## config.mk

```make
export PLATFORM = asap7
export DESIGN_NAME = alu_arbiter
export DESIGN_NICKNAME = d
export VERILOG_FILES = /design/src/rtl/alu_arbiter.sv
export SDC_FILE = /design/constraint.sdc
export NUM_CORES = 1
export LEC_CHECK = 0
export BUFFER_PORTS_ARGS = -buffer_cell BUFx2_ASAP7_75t_R
export CAP_MARGIN = 30
export CORE_MARGIN = 0.5
export CORE_UTILIZATION = 52
export CORNER = BC
export DETAILED_ROUTE_END_ITERATION = 8
export PLACE_DENSITY_LB_ADDON = 0.05
export SETUP_SLACK_MARGIN = 2.0
export SLEW_MARGIN = 20
export SYNTH_ARGS = -nofsm -noshare
export SYNTH_HDL_FRONTEND = slang
export SYNTH_SLANG_ARGS = --single-unit
```

## constraint.sdc

```tcl
# times in ps, capacitances in fF
create_clock -name clk -period 430 [get_ports clk]
set_input_delay 21.5 -clock clk [delete_from_list [all_inputs] [get_ports clk]]
set_output_delay 21.5 -clock clk [all_outputs]
set_load 5 [all_outputs]
```

## src/rtl/alu_arbiter.sv

```systemverilog
// Round-robin arbiter sharing one external combinational ALU
// between two requesters, one transaction in flight at a time.
module alu_arbiter #(
  parameter int WIDTH = 8
) (
  input  logic             clk,
  input  logic             rst,
  input  logic             req0_valid,
  input  logic [2:0]       req0_oper,
  input  logic [WIDTH-1:0] req0_a,
  input  logic [WIDTH-1:0] req0_b,
  output logic             req0_ready,
  input  logic             req1_valid,
  input  logic [2:0]       req1_oper,
  input  logic [WIDTH-1:0] req1_a,
  input  logic [WIDTH-1:0] req1_b,
  output logic             req1_ready,
  output logic             rsp_valid,
  input  logic             rsp_ready,
  output logic             rsp_id,
  output logic [WIDTH-1:0] rsp_data,
  output logic             rsp_cy,
  output logic [2:0]       alu_oper,
  output logic [WIDTH-1:0] alu_a,
  output logic [WIDTH-1:0] alu_b,
  input  logic [WIDTH-1:0] alu_out,
  input  logic             alu_cy,
  output logic             busy
);

  typedef enum logic [1:0] {
    IDLE,
    EXEC,
    RESP
  } state_t;

  state_t           state;
  state_t           state_nxt;
  logic             ptr;
  logic             id_q;
  logic [2:0]       oper_q;
  logic [WIDTH-1:0] a_q;
  logic [WIDTH-1:0] b_q;
  logic [WIDTH-1:0] data_q;
  logic             cy_q;

  logic             both;
  logic             gnt0;
  logic             gnt1;
  logic             grant;

  assign both = req0_valid & req1_valid;

  // Grants only exist in IDLE; the pointer breaks ties.
  always_comb begin
    gnt0 = 1'b0;
    gnt1 = 1'b0;
    if (state == IDLE) begin
      unique case (1'b1)
        both: begin
          gnt0 = ~ptr;
          gnt1 = ptr;
        end
        req0_valid & ~req1_valid: gnt0 = 1'b1;
        req1_valid & ~req0_valid: gnt1 = 1'b1;
        default: ;
      endcase
    end
  end

  assign grant = gnt0 | gnt1;

  always_comb begin
    state_nxt = state;
    unique case (state)
      IDLE: if (grant) state_nxt = EXEC;
      EXEC: state_nxt = RESP;
      RESP: if (rsp_ready) state_nxt = IDLE;
      default: state_nxt = IDLE;
    endcase
  end

  always_ff @(posedge clk) begin
    if (rst) begin
      state  <= IDLE;
      ptr    <= 1'b0;
      id_q   <= 1'b0;
      oper_q <= '0;
      a_q    <= '0;
      b_q    <= '0;
      data_q <= '0;
      cy_q   <= 1'b0;
    end else begin
      state <= state_nxt;
      if (grant) begin
        ptr    <= ~gnt1;
        id_q   <= gnt1;
        oper_q <= gnt1 ? req1_oper : req0_oper;
        a_q    <= gnt1 ? req1_a : req0_a;
        b_q    <= gnt1 ? req1_b : req0_b;
      end
      if (state == EXEC) begin
        data_q <= alu_out;
        cy_q   <= alu_cy;
      end
    end
  end

  assign req0_ready = gnt0;
  assign req1_ready = gnt1;
  assign rsp_valid  = (state == RESP);
  assign rsp_id     = id_q;
  assign rsp_data   = data_q;
  assign rsp_cy     = cy_q;
  assign alu_oper   = oper_q;
  assign alu_a      = a_q;
  assign alu_b      = b_q;
  assign busy       = (state != IDLE);

endmodule

```

# --- Yosys cells after proc, flatten, opt, wreduce, memory -nomap -nowiden ---
# Index checks and enable logic that the tools add are counted.
classes:
  n_bitwise: 8
  n_reduce_logical: 3
  eq_ne: 4
  mux: 10
ops:
  columns: ["operator", "n"]
  rows:
  - ["two-way mux 8 bit", 2]
  - ["one-hot mux 2 bit (3 select lines)", 1]
  - ["two-way mux 2 bit", 2]
  - ["NOT 1 bit", 4]
  - ["one-hot mux 1 bit (2 select lines)", 2]
  - ["bitwise AND 1 bit", 3]
  - ["two-way mux 3 bit", 1]
  - ["== test 2 x 1 -> 1 bit, second input constant", 1]
  - ["== test 2 bit, second input constant", 1]
  - ["zero test 2 bit", 1]
  - ["two-way mux 1 bit", 2]
  - ["inequality test 2 x 1 -> 1 bit, second input constant", 1]
  - ["inequality test 2 bit, second input constant", 1]
  - ["AND reduction 2 bit", 1]
  - ["nonzero test 2 bit", 1]
  - ["OR 1 bit", 1]
word_totals:
  out_inout_bits: 33
  regBits: 32
  elab_cells: 33
  in_bits: 52

# --- Logic depth before layout (Yosys ltp) ---
# Gate-level depths: netlist (run 1).
logic_depth:
  depth_word: 7
  ltp_mapped: 4
  ltp_nobuf: 3

# --- Worst setup path after synthesis (run 1) ---
# Ideal clock, no wire load.
synth_path:
  path_type: "reg2reg"
  startpoint: "register state[0]"
  endpoint: "register a_q[7] (netlist: alu_a[7])"
  n_path_buf: 1
  stages_incl_launch_ff: 5
  arrival_time_ps: 135.1
  setup_ps: 15.1
  synth_period_minus_slack_ps: 150.2
  setup_slack_ps: 279.8
  t_required_ps: 414.9
  path_cell_list: "DFFHQNx1 -> OA211x2 -> BUFx6f -> NOR2x1 -> OA31x2"
synth_via:
  elab_chain_cells: 3
  word_cells_on_any_way: 5
  cone_classes: "mux: 3; bitwise: 1; reduce/logical: 1"
synth_rtl:
  columns: ["element", "line", "text"]
  rows:
  - ["start: declaration", "37", "state_t state;"]
  - ["start signal: assignment", "94", "state <= state_nxt;"]
  - ["zero test 2 bit (*)", "58", "if (state == IDLE) begin"]
  - ["two-way mux 1 bit", "58", null]
  - ["two-way mux 8 bit or OR 1 bit (tied branches)", "99, 71", null]
  - ["end signal: assignment", "99", "a_q <= gnt1 ? req1_a : req0_a;"]
  - ["end: declaration", "42", "logic [WIDTH-1:0] a_q;"]
# Every way passes the cells marked *; elsewhere a longest branch is shown, timed or not.
# A chain may end at the register's enable or synchronous reset.

# --- Worst setup path after layout (run 1) ---
layout_path:
  startpoint: "register state[0]"
  endpoint: "output port req0_ready"
layout_via:
  elab_chain_cells: 2
layout_rtl:
  columns: ["element", "line", "text"]
  rows:
  - ["zero test 2 bit", "58", null]
  - ["two-way mux 1 bit", "58", null]
  - ["end: declaration", "12", "output logic req0_ready,"]
# Every way passes these cells.

==> flow_summary_export.csv, run 1 <==
group,metric,value,unit
finish,nets,319,
finish,drive_gt1_share,57.09,%
clock_network,clk_latency,37,ps
clock_network,clockBufferDepth,2,
critical_path,reg2reg_from,"state[0]$_SDFFE_PP0P_",
logic_synthesis,yosysSeqAreaShare,35.22,%
sta,setup_viol,0,
sta,hold_viol,0,
pwr,ir_drop,1545,uV
sta,period_share,60.63,%
global_routing,grt_start_max_net_pins,36,
detailed_routing,drc,0,
clock_network,cts-root-buf,"BUFx2",
place,dp_cells,310,
pwr,p_leak,18.26,nW
finish,finalNonFillerCells,320,
global_routing,use_m3,19.40,%
critical_path,path_max_fanout,35,
die,io_pins,85,
global_routing,grt_use_m2,19.26,%
critical_path,rr_endpoint,"alu_b[6]$_SDFFE_PP0P_",
run_status,status,"finished clean",
clock_network,cts_buffers,5,
logic_synthesis,syn_area,26.49,um^2
critical_path,critical_path_class,"flop to output port",
global_routing,grt-ovfl-total,0,
sta,worst_slew_pin_slew,164.5,ps
detailed_routing,wirelength,505,um
sta,slew_headroom,48.60,%
die,start_util,53.35,%
die,fp.coreArea,49.66,um^2
die,die_area,66.21,um^2
detailed_routing,dr.pass1.iters,3,
clock_network,cts_tree,"built",
pwr,fin_total_pwr,0.3030,mW
clock_network,clkTransAtPathRegs,22,ps
critical_path,cp.arrival,239,ps
sta,max_freq,3836,MHz
place,placement.io_buffers,84,
sta,rsz0062_at_grt,"false",
logic_synthesis,yosysWarnings,1,
sta,report.final.slew_viol_count,0,
detailed_routing,num_vias,2054,
global_routing,grt_pass1_wl,827,um
clock_network,clock-sinks,32,
critical_path,regToRegSetupSlack,176,ps
critical_path,required,409,ps
sta,timing.setup.tns,0,ps
logic_synthesis,syn-num-nets,247,
detailed_routing,avgViaCountPerCell,6.419,
logic_synthesis,synth.top_cell.area_share,35.22,%
logic_synthesis,synth_area_per_cell,0.1359,um^2
die,fp.dieH,8.137,um
place,hpwlAfterDp,349.5,um
place,gp_congestion,0.5341,
critical_path,r2r_cells,3,
hold_path,hold_path.class,"primary input to flop",
sta,period_minus_slack,260.7,ps
logic_synthesis,syn_inst,195,
detailed_routing,wl_per_cell,1.578,um
global_routing,first_global_vias,2071,
sta,skew,2.759,ps
critical_path,endpoint,"req0_ready",
finish,syn_to_final_growth,24.71,%
pwr,pwr_density_cell,9173,mW/mm^2
die,rows,26,
global_routing,grt_usage,9.732,%
logic_synthesis,ys_ff_latch,32,
flow_run,max_cap_viol_count,0,
critical_path,cp-startpoint,"state[0]$_SDFFE_PP0P_",
clock_network,htreeDepth,2,
critical_path,crit_path_start_kind,"flop",
detailed_routing,ant_nets,0,
critical_path,end_kind,"output port",
logic_synthesis,synth_area_leader_cell,"DFFHQNx1",
finish,diodes,0,
finish,final_util,66.53,%
detailed_routing,drt_iter0_markers,38,
global_routing,use_m4,5.034,%
logic_synthesis,synthDistinctLibCells,20,
logic_synthesis,yosys-top-cells-area,"DFFHQNx1 35%, OA31x2 16%, OA211x2 13%",
global_routing,busiest_layer,"M3",
die,dieWidth,8.137,um
## where the power goes
group / internal, mW / leakage (nW) / switching, mW
clock network: 0.0271 / 0.391 / 0.0384
registers: 0.128 / 5.19 / 0.0133
logic: 0.0458 / 12.7 / 0.0509
total: 0.200 / 18.3 / 0.103
## flip-flops by register name (all words and copies together), names as in the netlist
name	flops
alu_a	8
alu_b	8
rsp_cy	1
state	2
rsp_data	8
ptr	1
rsp_id	1
alu_oper	3
## what timing repair did
| action | 4_1_cts | 5_1_grt |
|---|---|---|
| endpoints found under the hold margin | 1 | 0 |
| gates resized for setup | 0 | 0 |
| setup buffers | 0 | 0 |
| hold buffers | 2 | 0 |
## layer usage
layer | vias up | routed length (um) | share of wire, %
M7 | - | 0 | 0
M6 | 0 | 0 | 0
M5 | 0 | 25 | 5.0
M4 | 44 | 53 | 10
M3 | 140 | 239 | 47
M2 | 1026 | 186 | 37
M1 | 844 | - | -
## worst max-delay path: stages (launching register included)
cell,delay (ps)
DFFHQNx1,100
AND3x4,56
OA21x2,19
BUFx2,19
## logic make-up after synthesis
logic type	Yosys count	synth area share (%)
compound gates	52	30.27
buf+inv	55	12.71
simple gates	56	21.79
flops	32	35.22
## worst min path at each step
stage                       endpoint  slack (ps)  depth (start not counted)      start
6_report       state[1]$_SDFFE_PP0P_          11                          4  rsp_ready
5_1_grt        state[1]$_SDFFE_PP0P_          10                          4  rsp_ready
4_1_cts             ptr$_SDFFE_PP0P_          11                          4        rst
3_5_place_dp        ptr$_SDFFE_PP0P_          30                          2        rst
3_3_place_gp        ptr$_SDFFE_PP0P_          30                          2        rst
2_1_floorplan       ptr$_SDFFE_PP0P_          17                          1        rst
## synthesized netlist by cell type
| cell | instances |
|---|---|
| NAND2x2 | 1 |
| BUFx3 | 3 |
| INVx2 | 1 |
| BUFx2 | 14 |
| BUFx6f | 4 |
| AND3x4 | 1 |
| AND4x2 | 1 |
| AND5x1 | 19 |
| DFFHQNx1 | 32 |
| AND2x2 | 2 |
| NOR2x1 | 19 |
| OR3x1 | 9 |
| AOI211x1 | 1 |
| NOR2x2 | 2 |
| NAND2x1 | 1 |
| AND3x1 | 1 |
| OA31x2 | 19 |
| OA21x2 | 3 |
| INVx1 | 33 |
| OA211x2 | 29 |
## area by class of cell
type / instances / area, um^2
Sequential cell: 32 / 9.331
Clock buffer: 8 / 0.6269
Inverter: 34 / 1.502
Timing Repair Buffer: 86 / 6.269
Fill cell: 298 / 16.62
Tap cell: 52 / 1.516
Multi-Input combinational cell: 108 / 13.79
## per-stage QoR
stage,cell area [um^2],setup slack (ps),hold WS (ps)
3_5_place_dp,32.27,179.3,30.17
5_1_grt,33.04,166.3,10.32
3_3_place_gp,32.27,180.2,29.89
4_1_cts,33.04,175.5,10.53
2_1_floorplan,26.49,279.8,16.76
6_report,33.04,169.3,11.23
## cell usage in the layout (no fill, tap or decap)
cell type	n
AND2x2	2
AND3x1	1
AND3x4	1
AND4x2	1
AND5x1	19
AOI211x1	1
BUFx2	93
BUFx4f	1
DFFHQNx1	32
INVx1	33
INVx2	1
NAND2x1	1
NAND2x2	1
NOR2x1	19
NOR2x2	2
OA211x2	29
OA21x2	3
OA31x2	19
OR3x1	9
Note: power is estimated with default switching activity, not from simulation.
==> inputs of run 2 (changes only) <==
Settings changed: CORE_UTILIZATION 52 to 45.
Clock period 430 ps to 215 ps, I/O delays scaled along.
==> run 2 against run 1 <==
  * Routed wire length rose by 8.7%
  * Sequential share of layout area down 0.68 points
  * Non-clock buffer count grew 7
  * Critical path depth grew 1
  * Design area increased by 2.5%
  * Die area grew 14%
  * Core utilization decreased by 7.7 points
  * Power rose by 110%
  * Clock power up 130%
  * Largest cell class unchanged
  * Largest power group unchanged
  * Highest routed layer unchanged
==> flow_summary_export.csv, run 2 (synthesis gave the netlist of run 1 again) <==
group,metric,value,unit
global_routing,grt-ovfl-total,0,
die,rows,28,
critical_path,cp.arrival,187,ps
clock_network,cts_tree,"built",
detailed_routing,dr.pass1.iters,2,
global_routing,first_global_vias,2140,
critical_path,reg2reg_from,"state[1]$_SDFFE_PP0P_",
finish,n_fill_cell,336,
flow_run,max_cap_viol_count,0,
critical_path,crit_path_start_kind,"flop",
critical_path,endpoint,"req0_ready",
sta,timing.setup.tns,0,ps
die,fp.dieH,8.672,um
sta,report.final.slew_viol_count,0,
critical_path,end_kind,"output port",
sta,worst_slew_pin_slew,97.17,ps
pwr,power_frac_seq,42.7,%
critical_path,cp-startpoint,"state[0]$_SDFFE_PP0P_",
detailed_routing,wl_m2,207,um
pwr,pwr_density_cell,18650,mW/mm^2
finish,drive_gt1_share,58.18,%
clock_network,clockBufferDepth,2,
sta,max_freq,5045,MHz
finish,mostFrequentLayoutCell,"BUFx2",
place,hpwlAfterDp,384.2,um
critical_path,crit_buf_inv,2,
finish,diodes,0,
clock_network,holdBufCountCts,4,
sta,slew_headroom,69.63,%
detailed_routing,wl_m3,270,um
place,gp_congestion,0.5070,
critical_path,cp_cell_sequence,"BUFx3 > AND3x4 > OA21x2 > BUFx2",
pwr,internal_power,0.4200,mW
clock_network,htreeDepth,2,
pwr,power_frac_clock,24.0,%
die,die_area,75.20,um^2
clock_network,clk_latency,38,ps
critical_path,required,204,ps
clock_network,cts_resized,0,
pwr,p_leak,18.98,nW
critical_path,crit_family,"buffers and inverters",
run_status,status,"finished clean",
critical_path,rr_endpoint,"alu_b[3]$_SDFFE_PP0P_",
sta,rsz0062_at_grt,"false",
detailed_routing,drt_iter0_markers,29,
pwr,ir_drop,4195,uV
die,fp.coreArea,57.56,um^2
finish,register_area,9.331,um^2
critical_path,regToRegSetupSlack,35,ps
detailed_routing,num_vias,2131,
sta,setup_viol,0,
clock_network,clock-sinks,32,
finish,nets,326,
pwr,p_sw,0.2115,mW
sta,hold_viol,0,
critical_path,critical_path_class,"flop to output port",
sta,hold_ws,2.492,ps
die,start_util,46.02,%
detailed_routing,drc,0,
sta,period_share,92.19,%
finish,syn_to_final_growth,27.79,%
pwr,switching_share,33.49,%
detailed_routing,wl_per_cell,1.659,um
clock_network,cts_buffers,5,
sta,skew,2.906,ps
global_routing,grt_pass1_wl,887,um
clock_network,cts-root-buf,"BUFx2",
critical_path,critical_path_depth,4,
detailed_routing,wirelength,549,um
critical_path,path_max_fanout,22,
global_routing,grt_usage,9.206,%
detailed_routing,ant_nets,0,
clock_network,postCtsSetupBuffers,0,
place,post-place-ws,37.98,ps
place,placement.io_buffers,84,
global_routing,grt_start_max_net_pins,23,
sta,layout_setup_ws,16.80,ps
clock_network,clkTransAtPathRegs,24,ps
detailed_routing,wl_m4,40,um
die,io_pins,85,
critical_path,cpMaxStageDelayCell,"DFFHQNx1",
hold_path,hold_path.class,"primary input to flop",
pwr,p_comb_share,33.3,%
sta,period_minus_slack,198.2,ps
critical_path,max_stage_delay,44,ps
critical_path,r2r_cells,3,
die,dieWidth,8.672,um
detailed_routing,avgViaCountPerCell,6.438,
finish,final_cell_mix,"94 x BUFx2, 33 x INVx1, 32 x DFFHQNx1",
finish,multi_input_area,13.79,um^2
## run 2: cell count changes in the layout (fill, tap and decap cells not counted)
| cell | previous run | this run |
|---|---|---|
| BUFx3 | 0 | 5 |
| BUFx12 | 0 | 1 |
| BUFx2 | 93 | 94 |
| BUFx4f | 1 | 0 |
| INVx3 | 0 | 1 |
## run 2: worst reg2reg max path, stage delays in order (launching register included)
cell and delay (ps):
DFFHQNx1 55, OA211x2 67, NOR2x1 28, OA31x2 22
## run 2: layer usage
metal / track usage (%) / up-vias / part of all wire (%)
M1: - / 858 / -
M2: 18.75 / 1088 / 38
M3: 18.73 / 131 / 49
M4: 3.469 / 54 / 7.3
M5: 3.905 / 0 / 5.5
M6: 0 / 0 / 0
M7: 0 / - / 0
## run 2: worst min path at each step
stage / from / endpoint / slack (ps) / cells past startpoint
2_1_floorplan: rst / ptr$_SDFFE_PP0P_ / 6 / 1
3_3_place_gp: rst / ptr$_SDFFE_PP0P_ / 20 / 2
6_report: req1_a[2] / alu_a[2]$_SDFFE_PP0P_ / 2 / 3
5_1_grt: req1_a[3] / alu_a[3]$_SDFFE_PP0P_ / 0.7 / 3
4_1_cts: req1_a[2] / alu_a[2]$_SDFFE_PP0P_ / 2 / 3
3_5_place_dp: rst / ptr$_SDFFE_PP0P_ / 20 / 2
## run 2: power groups by stage
stage | registers, mW | clock network, mW | logic [mW]
5_1_grt | 0.271 | 0.160 | 0.218
2_1_floorplan | 0.278 | 0 | 0.165
6_report | 0.270 | 0.152 | 0.210
4_1_cts | 0.270 | 0.153 | 0.211
3_3_place_gp | 0.279 | 0 | 0.208
3_5_place_dp | 0.279 | 0 | 0.209
## run 2: layout make-up
class	instances	area share [%]
multi-input cells	108	40.74
flip-flops and latches	32	27.56
repair buffers	93	20.24
well taps	56	4.823
inverters	34	4.436
clock buffers	7	1.981
clock inverters	1	0.2153
## run 2: per-stage QoR
| step | instances | instance area, um^2 | utilization, % | total power, mW |
|---|---|---|---|---|
| floorplan | 195 | 26.49 | - | 0.4435 |
| global placement | 319 | 32.82 | 57.02 | 0.4867 |
| detailed placement | 319 | 32.82 | 57.02 | 0.4873 |
| CTS | 331 | 33.85 | 58.81 | 0.6339 |
| global route | 331 | 33.85 | 58.81 | 0.6491 |
| finish | 331 | 33.85 | 58.81 | 0.6315 |
==> inputs of run 3 (changes only) <==
Settings changed: CTS_BUF_LIST set to BUFx8_ASAP7_75t_R BUFx16f_ASAP7_75t_R, REMOVE_ABC_BUFFERS set to 1, SLEW_MARGIN 20 to 10.
==> run 3 against run 2 <==
  * Power grew 5.8%
  * Fmax grew 9.7%
  * Clock skew down 1.2 ps
  * Global-route usage is 0.095 points lower
  * Register-to-register slack improved by 18 ps
  * Largest cell class unchanged
  * Critical path depth did not move
  * Combinational power about the same
  * Setup slack improved by 18 ps
  * Via count is 1.5% lower
  * Clock-buffer cell count is 2 lower
  * Die area is the same
  * Routed wire length fell by 0.91%
==> flow_summary_export.csv, run 3 (synthesis gave the netlist of run 1 again) <==
group,metric,value,unit
die,fp.coreArea,57.56,um^2
critical_path,required,204,ps
clock_network,clk_latency,35,ps
detailed_routing,avgViaCountPerCell,6.380,
flow_run,max_cap_viol_count,0,
finish,diodes,0,
critical_path,end_kind,"output port",
die,io_pins,85,
finish,drive_gt1_share,57.51,%
global_routing,grt_start_max_net_pins,26,
clock_network,cts_buffers,5,
detailed_routing,wirelength,544,um
critical_path,critical_path_class,"flop to output port",
sta,report.final.slew_viol_count,0,
critical_path,reg2reg_from,"state[1]$_SDFFE_PP0P_",
global_routing,first_global_vias,2144,
sta,worst_slew_pin_slew,98.17,ps
pwr,pwr_density_cell,19640,mW/mm^2
pwr,fin_total_pwr,0.6685,mW
global_routing,use_m3,16.48,%
hold_path,min_from,"rst",
place,hpwlAfterDp,382,um
sta,skew,1.755,ps
clock_network,clockBufferDepth,2,
sta,max_freq,5534,MHz
detailed_routing,num_vias,2099,
hold_path,hold_path.class,"primary input to flop",
global_routing,grt_usage,9.111,%
global_routing,use_m4,3.523,%
critical_path,crit_family,"buffers and inverters",
clock_network,postCtsSetupBuffers,0,
pwr,ir_drop,4354,uV
critical_path,cp_cell_sequence,"BUFx3 > INVx2 > AND2x2 > BUFx2",
place,gp_congestion,0.5217,
clock_network,clock-sinks,32,
clock_network,cts_tree,"built",
finish,mostFrequentLayoutCell,"BUFx2",
finish,finalNonFillerCells,329,
critical_path,cp.arrival,170,ps
detailed_routing,drt_iter0_markers,33,
die,fp.dieH,8.672,um
sta,slew_headroom,69.32,%
global_routing,grt_pass1_wl,888,um
global_routing,grt_use_m2,20.91,%
global_routing,busiest_layer,"M2",
die,start_util,46.02,%
finish,syn_to_final_growth,28.45,%
clock_network,htreeDepth,2,
place,placement.io_buffers,84,
global_routing,grt-ovfl-total,0,
sta,period_minus_slack,180.7,ps
sta,hold_viol,0,
detailed_routing,ant_nets,0,
sta,hold_ws,4.242,ps
critical_path,crit_buf_inv,3,
critical_path,max_stage_delay,45,ps
finish,final_cell_mix,"86 x BUFx2, 34 x INVx1, 32 x DFFHQNx1",
clock_network,clkTransAtPathRegs,11,ps
clock_network,cts-root-buf,"BUFx8",
sta,period_share,84.05,%
detailed_routing,dr.pass1.iters,2,
run_status,status,"finished clean",
sta,setup_viol,0,
die,dieWidth,8.672,um
critical_path,path_max_fanout,14,
detailed_routing,wl_per_cell,1.653,um
critical_path,crit_path_start_kind,"flop",
place,dp_cells,320,
pwr,p_leak,19.28,nW
detailed_routing,drc,0,
critical_path,cpMaxStageDelayCell,"DFFHQNx1",
sta,rsz0062_at_grt,"false",
die,rows,28,
finish,nets,325,
critical_path,cp-startpoint,"state[1]$_SDFFE_PP0P_",
die,die_area,75.20,um^2
## run 3: cell count changes in the layout (fill, tap and decap cells not counted)
cell | before | now
INVx2 | 1 | 2
BUFx8 | 0 | 5
INVx1 | 33 | 34
BUFx2 | 94 | 86
INVx3 | 1 | 0
BUFx3 | 5 | 6
BUFx12 | 1 | 0
## run 3: worst min-delay path: cells and delay by family
family | cells | cell delay (ps)
buffers and inverters | 3 | 34
AOI/OAI and AO/OA | 1 | 6
## run 3: metrics by stage
stage / util (%) / worst slack (ps) / cell area (um^2) / TNS [ps]
floorplan: - / -12.11 / 24.63 / -221.3
global placement: 57.17 / 49.28 / 32.91 / 0
detailed placement: 57.17 / 48.81 / 32.91 / 0
CTS: 59.12 / 33.93 / 34.03 / 0
global route: 59.12 / 29.44 / 34.03 / 0
finish: 59.12 / 34.30 / 34.03 / 0
## run 3: cell type report
type                    count  area, um^2
inverters                  34       1.502
well taps                  56       1.633
fillers                   340       23.53
clock inverters             2      0.1021
repair buffers             92       6.794
flip-flops and latches     32       9.331
clock buffers               5      0.8748
multi-input cells         108       13.79
## run 3: layer usage
| layer | up-vias | wire (um) |
|---|---|---|
| M1 | 855 | - |
| M5 | 0 | 30 |
| M2 | 1066 | 229 |
| M4 | 50 | 42 |
| M6 | 0 | 0 |
| M7 | - | 0 |
| M3 | 128 | 241 |
## run 3: final timing paths
kind / to / slack [ps] / cells past startpoint
min: ptr$_SDFFE_PP0P_ / 4 / 4
min reg2reg: rsp_data[4]$_SDFFE_PP0P_ / 52 / 2
max reg2reg: rsp_data[6]$_SDFFE_PP0P_ / 53 / 4
max: rsp_valid / 34 / 4
## run 3: timing repair
item                                   CTS  global route
setup endpoints to repair                0             0
hold buffers                             2             0
gates resized for setup                  0             0
endpoints found under the hold margin    1             0
## run 3: power breakdown
group	switching [mW]	internal (mW)	total, mW
registers	0.0142	0.258	0.272
logic	0.117	0.0941	0.211
clock network	0.0780	0.108	0.186
total	0.209	0.459	0.668
